==> config.mk <==
export PLATFORM = asap7
export DESIGN_NAME = bcd_complementer_seq
export DESIGN_NICKNAME = d
export VERILOG_FILES = /design/src/rtl/bcd_complementer_seq.sv
export SDC_FILE = /design/constraint.sdc
export NUM_CORES = 1
export LEC_CHECK = 0
export BUFFER_PORTS_ARGS = -buffer_cell BUFx2_ASAP7_75t_R
export CAP_MARGIN = 10
export CORE_MARGIN = 0.75
export CORE_UTILIZATION = 55
export CORNER = TC
export CTS_BUF_LIST = BUFx8_ASAP7_75t_R
export DETAILED_ROUTE_END_ITERATION = 16
export PLACE_DENSITY = 0.9
export SETUP_SLACK_MARGIN = 20.0
export SLEW_MARGIN = 5
export SYNTH_ARGS = -nofsm -noshare
export SYNTH_HDL_FRONTEND = slang
export SYNTH_SLANG_ARGS = --single-unit
==> constraint.sdc <==
# times in ps, capacitances in fF
create_clock -name clk -period 257 [get_ports clk]
set_input_delay 38.55 -clock clk [delete_from_list [all_inputs] [get_ports clk]]
set_output_delay 38.55 -clock clk [all_outputs]
set_load 2 [all_outputs]
==> src/rtl/bcd_complementer_seq.sv <==
// ============================================================================
// Module   : bcd_complementer_seq
// Brief    : Digit-serial 9's/10's complementer for packed BCD, LSD first.
//            Define BCDC_TENS_EN to build the 10's-complement carry path.
// Revision : 1.0 - initial release
// ============================================================================
`default_nettype none

module bcd_complementer_seq #(
    parameter int DIGITS = 4
) (
    input  logic                  clk,
    input  logic                  rst,
    input  logic                  start,
    input  logic                  mode,
    input  logic [4*DIGITS-1:0]   din,
    output logic                  busy,
    output logic                  done,
    output logic [4*DIGITS-1:0]   dout,
    output logic                  err
);

    localparam int c_width = 4 * DIGITS;
    localparam int c_cnt_w = (DIGITS > 1) ? $clog2(DIGITS) : 1;
    localparam logic [c_cnt_w-1:0] c_last_cnt = c_cnt_w'(DIGITS - 1);

    typedef enum logic [1:0] {
        IDLE = 2'd0,
        RUN  = 2'd1,
        DONE = 2'd2
    } state_t;

    state_t               r_state;
    logic [c_width-1:0]   r_opnd;
    logic [c_cnt_w-1:0]   r_cnt;
    logic                 r_err_acc;
    logic                 r_busy;
    logic                 r_done;
    logic [c_width-1:0]   r_dout;
    logic                 r_err;

    logic [3:0]           w_digit_in;
    logic [3:0]           w_digit_out;
    logic                 w_bad;
    logic                 w_run;
    logic [c_width-1:0]   w_res_next;

    assign w_digit_in = r_opnd[3:0];
    assign w_bad      = (w_digit_in > 4'd9);
    assign w_run      = (r_state == RUN);

`ifdef BCDC_TENS_EN
    logic       r_carry;
    logic       w_carry_next;
    logic [4:0] w_sum;

    // An invalid digit kills the carry so it cannot leak into higher digits.
    always_comb begin
        w_sum        = {1'b0, 4'd9 - w_digit_in} + {4'd0, r_carry};
        w_carry_next = 1'b0;
        w_digit_out  = w_sum[3:0];
        if (w_bad) begin
            w_digit_out = 4'hF;
        end else if (w_sum == 5'd10) begin
            w_digit_out  = 4'd0;
            w_carry_next = 1'b1;
        end
    end
`else
    logic w_unused_mode;

    assign w_unused_mode = mode;

    always_comb begin
        w_digit_out = 4'd9 - w_digit_in;
        if (w_bad) begin
            w_digit_out = 4'hF;
        end
    end
`endif

    // New digits enter at the top, so after DIGITS shifts the LSD sits at [3:0].
    generate
        if (DIGITS == 1) begin : g_res_single
            assign w_res_next = w_digit_out;
        end else begin : g_res_multi
            logic [c_width-5:0] r_res;

            always_ff @(posedge clk) begin
                if (rst) begin
                    r_res <= '0;
                end else if (w_run) begin
                    r_res <= w_res_next[c_width-1:4];
                end
            end

            assign w_res_next = {w_digit_out, r_res};
        end
    endgenerate

    always_ff @(posedge clk) begin
        if (rst) begin
            r_state   <= IDLE;
            r_opnd    <= '0;
            r_cnt     <= '0;
            r_err_acc <= 1'b0;
            r_busy    <= 1'b0;
            r_done    <= 1'b0;
            r_dout    <= '0;
            r_err     <= 1'b0;
`ifdef BCDC_TENS_EN
            r_carry   <= 1'b0;
`endif
        end else begin
            case (r_state)
                IDLE: begin
                    if (start) begin
                        r_opnd    <= din;
                        r_cnt     <= '0;
                        r_err_acc <= 1'b0;
                        r_busy    <= 1'b1;
                        r_state   <= RUN;
`ifdef BCDC_TENS_EN
                        r_carry   <= mode;
`endif
                    end
                end
                RUN: begin
                    r_opnd    <= r_opnd >> 4;
                    r_cnt     <= r_cnt + 1'b1;
                    r_err_acc <= r_err_acc | w_bad;
`ifdef BCDC_TENS_EN
                    r_carry   <= w_carry_next;
`endif
                    if (r_cnt == c_last_cnt) begin
                        r_state <= DONE;
                        r_busy  <= 1'b0;
                        r_done  <= 1'b1;
                        r_dout  <= w_res_next;
                        r_err   <= r_err_acc | w_bad;
                    end
                end
                DONE: begin
                    r_state <= IDLE;
                    r_done  <= 1'b0;
                end
                default: begin
                    r_state <= IDLE;
                    r_busy  <= 1'b0;
                    r_done  <= 1'b0;
                end
            endcase
        end
    end

    assign busy = r_busy;
    assign done = r_done;
    assign dout = r_dout;
    assign err  = r_err;

endmodule

`default_nettype wire
==> results of run 1 <==
==> registers in the layout (all words and copies together) (netlist names) <==
| name | cells |
|---|---|
| dout | 16 |
| r_opnd | 16 |
| g_res_multi.r_res | 12 |
| r_cnt | 2 |
| r_state | 2 |
| busy | 1 |
| done | 1 |
| err | 1 |
| r_err_acc | 1 |
==> stage by stage <==
step	cell area, sq um	hold WS [ps]
6_report	36.6	18.4
5_1_grt	36.6	19.0
4_1_cts	36.6	18.4
3_5_place_dp	35.4	52.1
3_3_place_gp	35.4	52.0
2_1_floorplan	32.3	50.4
==> per-layer routing <==
layer  share of wire (%)  GRT usage, %  routed length (microns)  vias to the layer above
M1                     -             -                        -                      809
M2                    41          14.9                      187                     1024
M3                    49          13.4                      224                       74
M4                   6.6          2.78                       30                       22
M5                   2.6          2.06                       12                        0
M6                     0             0                        0                        0
M7                     0             0                        0                        -
==> cell type report <==
cell class                      count  area, sq um
Multi-Input combinational cell    114         13.6
Timing Repair Buffer               44         3.37
Clock buffer                        6         1.05
Fill cell                         291         21.0
Sequential cell                    52         15.2
Tap cell                           56         1.63
Clock inverter                      2       0.0875
Inverter                           37         1.66
==> power breakdown <==
group	leakage (uW)	internal, uW	switching [uW]
Sequential	0.0116	257	11.3
Combinational	0.0166	31.4	35.3
Clock	0.00148	81.0	73.7
==> cell families after synthesis <==
logic type                count (synthesis)  share of synthesized area (%)
and+or+nand+nor                          44                           12.5
xor gates and xnor gates                  1                          0.497
AOI/OAI and AO/OA                        69                           29.1
DFF                                      52                           47.0
buffers and inverters                    52                           10.9
==> layout by cell type (no fill, tap or decap), types with 4 or more instances in the layout <==
master	n
DFFHQNx1	52
OA21x2	15
NAND2x1	22
OAI22x1	18
BUFx8	6
OR3x1	5
AND2x2	8
AOI221x1	12
BUFx2	37
AO22x1	4
OA211x2	11
INVx1	38
AO21x1	4
BUFx3	6
==> worst register-to-register path, stage delays in order (launching register included) <==
cell	delay (ps)
DFFHQNx1	80
AND2x4	45
AO21x1	29
BUFx3	35
OAI22x1	22
==> how the worst max path moves through the flow <==
stage	cells after the start	from	to	slack, ps
global placement	4	r_state[1]	dout[14]	35
global route	4	r_state[1]	dout[9]	25
finish	4	r_state[1]	dout[14]	32
CTS	4	r_state[1]	dout[9]	32
floorplan	6	r_state[0]	dout[15]	42
detailed placement	4	r_state[1]	dout[15]	34
==> summary.md, run 1 <==
| Metric | Value |
|---|---|
| Status | `finished, final reports clean` |
| Worst flop-to-flop path startpoint | `r_state[1]` |
| CP startpoint kind | `register` |
| Critical Path, Cell by Cell | `AND2x4 > AO21x1 > BUFx3 > OAI22x1` |
| Syn Nets | `~240` |
| WHS Endpoint | `r_opnd[9]` |
| Slew @ Worst Pin | `between 90 and 100 ps` |
| Worst endpoint required time | `292 ps` |
| Area growth syn-to-layout | `13.2%` |
| Post-synthesis sequential area ratio | `between 40% and 50%` |
| Post-layout min period | `about 230 ps` |
| Placed instance count | `between 300 and 400` |
| Worst slew margin | `69.7%` |
| Vias in the first global route | `~1800` |
| Worst-Skew Late Latency | `around 48 ps` |
| Die outline area | `83.9 sq um` |
| Wire per inst | `between 1 and 1.5 microns` |
| Fmax | `around 4400 MHz` |
| Leakage power | `a little under 0.03 uW` |
| Clock Skews | `approximately 2.3 ps` |
| Mapped Area | `32.3 sq um` |
| Core Rows | `28` |
| Max-cap viol count | `0` |
| Count leader, synth | `DFFHQNx1` |
| Crit path kind | `reg -> reg` |
| Ranking of synthesized cells by area | `DFFHQNx1 47%, OAI22x1 8.1%, AOI221x1 7.6%, NAND2x1 6.0%, INVx1 4.9%` |
| WP data arrival | `around 260 ps` |
| CTS tree | `done` |
| DR pass1 iterations | `3` |
| Hold path startpoint | `din[9]` |
| Fin cells | `311` |
| Die width | `9.16 microns` |
| Starting density of the core | `between 50 and 60%` |
| Slowest Stage Delay on Critical Path | `about 80 ps` |
| Syn Area/Cell | `about 0.15 sq um` |
| DR iter-0 viols | `38` |
| Min-delay worst type | `in -> reg` |
| PostCTS Resize Cnt | `0` |
| CP max-delay cell | `DFFHQNx1` |
| N_diodes | `0` |
| Longest Clk Path Bufs | `2` |
| TNS Setup | `0 ps` |
| Hold_buf cts | `0` |
| Inserted Clock Buffers | `5` |
| Commonest cells post-synth | `52 x DFFHQNx1, 36 x INVx1, 22 x NAND2x1` |
| Post-route ant nets | `0` |
| Grt ovf | `0` |
| Post-CTS setup buffers | `0` |
| Area share of the largest cell type after synthesis | `47.0%` |
| Share of layout cells above drive strength 1 | `between 30% and 40%` |
| Hold Path Depth | `3` |
| Total power | `about 500 uW` |
| Total GRT Usage | `just under 7%` |
| Dpl hpwl | `roughly 330 microns` |
| Io pins | `39` |
| Post-synthesis register bit count | `52` |
| GPL Wtd Cong | `between 0.5 and 0.6` |
| H-tree depth | `2` |
| R2R Setup Slk | `32 ps` |
| Routed vias | `about 1900` |
| Final Hold Fails | `0` |
| Clk sinks | `52` |
| CTS root buffer | `BUFx8` |
| Setup violators final | `0` |
| Crit path max-delay family | `flip-flops` |
| WP buf/inv | `1` |
| Reg2reg path depth | `4` |
| Largest area contributor in the netlist | `DFFHQNx1` |
| Final worst setup slack | `31.5 ps` |
| Cell count after synthesis | `between 200 and 250` |
| Vias per inst | `between 6 and 7` |
| DRC viols | `0` |
| R2R Path End | `dout[14]` |
| Worst IR drop on VDD | `between 4000 and 5000 uV` |
| RSZ-0062 raised after global routing | `false` |
| Share of flip-flops with an asynchronous set or reset | `0%` |
| Maximum number of pins on one net before global-route repair | `38` |
| Final WL | `~450 microns` |
| Global-route wire length before repair | `760 microns` |
| Pwr per Cell Area | `about 13000 nW/um^2` |
| Crit. End Element | `register` |
| Slew Limit Fails | `0` |
| Worst slack at placement | `33.7 ps` |
| Synth Flop Type | `DFFHQNx1` |
| CP Max Fanout | `13` |
| Core region area | `about 58 sq um` |
| Clock transition at path regs | `roughly 18 ps` |
| Die height | `approximately 9 microns` |
| Ys Warns | `1` |
| Count of different cell masters after synthesis | `26` |
| Layout Nets | `between 200 and 300` |
| Util after Layout | `63.5%` |
| Post-route clock period utilization | `just under 90%` |
| Port bufs | `37` |
Power figures use the tool's default switching activity.
==> run 2, diff against run 1 <==
RECOVER_POWER = 50   (was default)
==> run 2 against run 1 <==
Compared with the run above:
- power down 0.23%
- fmax down 6.0%
- clock skew is 0.088 ps higher
- largest cell class unchanged
- die area stayed put
- global-route usage stayed put
- first-iteration DRC count increased by 32%
- via count fell by 0.83%
- wire length up 0.22%
- combinational power down 1%
- worst setup slack got worse by 14 ps
- utilization down 0.33 points
- register-to-register slack got worse by 14 ps
- largest power group unchanged
==> summary.md, run 2 (synthesis gave the netlist of run 1 again) <==
| Metric | Value |
|---|---|
| CP max-delay cell | `DFFHQNx1` |
| DRC viols | `0` |
| Dpl hpwl | `between 300 and 400 microns` |
| Slew Limit Fails | `0` |
| WL M2 | `~190 microns` |
| CTS root buffer | `BUFx8` |
| Vias per inst | `6.15` |
| Most frequent cells in the layout | `52 x DFFHQNx1, 38 x INVx1, 38 x BUFx2` |
| Fin cells | `just over 300` |
| Slew @ Worst Pin | `121 ps` |
| Final Hold Fails | `0` |
| RSZ-0062 raised after global routing | `false` |
| Worst-Skew Late Latency | `~48 ps` |
| Worst slew margin | `62.1%` |
| Clk sinks | `52` |
| TNS Setup | `0 ps` |
| Min-delay worst type | `in -> reg` |
| H-tree depth | `2` |
| Reg2reg path depth | `5` |
| Maximum number of pins on one net before global-route repair | `38` |
| GPL Wtd Cong | `~0.5` |
| Total GRT Usage | `under 10%` |
| Core region area | `approximately 58 sq um` |
| Starting density of the core | `56.1%` |
| Layout Nets | `274` |
| Layout fillers | `a little under 300` |
| CTS tree | `done` |
| R2R Path End | `r_opnd[1]` |
| Io pins | `39` |
| N_diodes | `0` |
| Share of layout cells above drive strength 1 | `approximately a third` |
| Setup crit start | `r_state[0]` |
| Area growth syn-to-layout | `12.6%` |
| Post-route clock period utilization | `93.3%` |
| Global-route wire length before repair | `between 700 and 800 microns` |
| Leakage power | `between 0.02 and 0.03 uW` |
| Total power | `approximately 490 uW` |
| DR iter-0 viols | `50` |
| Fmax | `between 4000 and 5000 MHz` |
| Most common cell after layout, fill and taps aside | `DFFHQNx1` |
| M4 wire len | `31 microns` |
| Longest Clk Path Bufs | `2` |
| Max-cap viol count | `0` |
| Post-route ant nets | `0` |
| Worst IR drop on VDD | `4270 uV` |
| Setup violators final | `0` |
| Wire per inst | `about 1.5 microns` |
| Pwr per Cell Area | `approximately 13000 nW/um^2` |
| Worst flop-to-flop path startpoint | `r_state[0]` |
| DR pass1 iterations | `2` |
| M3 WL | `225 microns` |
| Crit path kind | `reg -> reg` |
| Core Rows | `28` |
| Hold Path Depth | `3` |
| Worst endpoint required time | `291 ps` |
| Critical Path, Cell by Cell | `INVx4 > NAND2x1 > BUFx3 > OA21x2 > AOI221x1` |
| Crit. End Element | `register` |
| Clock transition at path regs | `18 ps` |
| Grt ovf | `0` |
| Final hold slack | `18.4 ps` |
| R2R Setup Slk | `between 15 and 20 ps` |
| Die height | `just over 9 microns` |
| Final WL | `approximately 460 microns` |
| Port bufs | `37` |
| Status | `finished, final reports clean` |
| Crit path to | `r_opnd[1]` |
| Die outline area | `roughly 84 sq um` |
| Vias in the first global route | `between 1500 and 2000` |
| Post-layout min period | `240 ps` |
| Die width | `between 9 and 10 microns` |
| Clock Skews | `about 2.4 ps` |
| CP Max Fanout | `37` |
| Placed instance count | `303` |
| Hold_buf cts | `0` |
| Slowest Stage Delay on Critical Path | `67 ps` |
| Routed vias | `about 1900` |
| PostCTS Resize Cnt | `0` |
| CP startpoint kind | `register` |
| WP data arrival | `around 270 ps` |
| Inserted Clock Buffers | `5` |
| Post-CTS setup buffers | `0` |
-- run 2: changes by cell type in the layout (fill, tap and decap cells not counted) --
| cell | previous run | this run |
|---|---|---|
| AND2x4 | 1 | 0 |
| BUFx2 | 37 | 38 |
| NAND2x2 | 2 | 1 |
| NAND2x1 | 22 | 23 |
| AND2x2 | 8 | 9 |
| BUFx6f | 1 | 0 |
-- run 2: worst min-delay path by stage --
stage | from | end
global placement | dout[12] | dout[12]
detailed placement | dout[14] | dout[14]
global route | din[11] | r_opnd[11]
floorplan | dout[0] | dout[0]
finish | din[9] | r_opnd[9]
CTS | din[11] | r_opnd[11]
-- run 2: power by group --
group          switching [uW]  internal, uW  leakage (uW)
Combinational            35.0          30.8        0.0163
Clock                    73.6          81.0       0.00148
Sequential               11.3           257        0.0116
-- run 2: critical path: cells and delay by family, from the launching register on --
family	cells	cell delay, ps
simple gates	1	13
buf+inv	2	68
flops	1	67
compound gates	2	60
-- run 2: through the flow --
stage / worst slack [ps] / utilization [%] / cell area (sq um)
global route: 14.8 / 63.2 / 36.4
detailed placement: 33.7 / 61.6 / 35.4
finish: 17.1 / 63.2 / 36.4
floorplan: 42.2 / - / 32.3
CTS: 31.9 / 63.5 / 36.6
global placement: 35.4 / 61.6 / 35.4
-- run 2: routing by layer --
| layer | vias to the layer above | part of all wire, % | global-route usage (%) |
|---|---|---|---|
| M3 | 62 | 49 | 13.4 |
| M4 | 21 | 6.8 | 2.78 |
| M2 | 1021 | 41 | 14.9 |
| M6 | 0 | 0 | 0 |
| M7 | - | 0 | 0 |
| M5 | 0 | 2.6 | 2.06 |
| M1 | 809 | - | - |
-- run 2: final cells by class --
cell class                 instances  area, sq um  area share [%]
sequential                        52         15.2            41.7
clock buffer                       6         1.05            2.89
clock inverter                     2       0.0875           0.240
tap                               56         1.63            4.49
inverter                          37         1.66            4.57
timing repair buffer              44         3.30            9.06
multi-input combinational        114         13.5            37.1
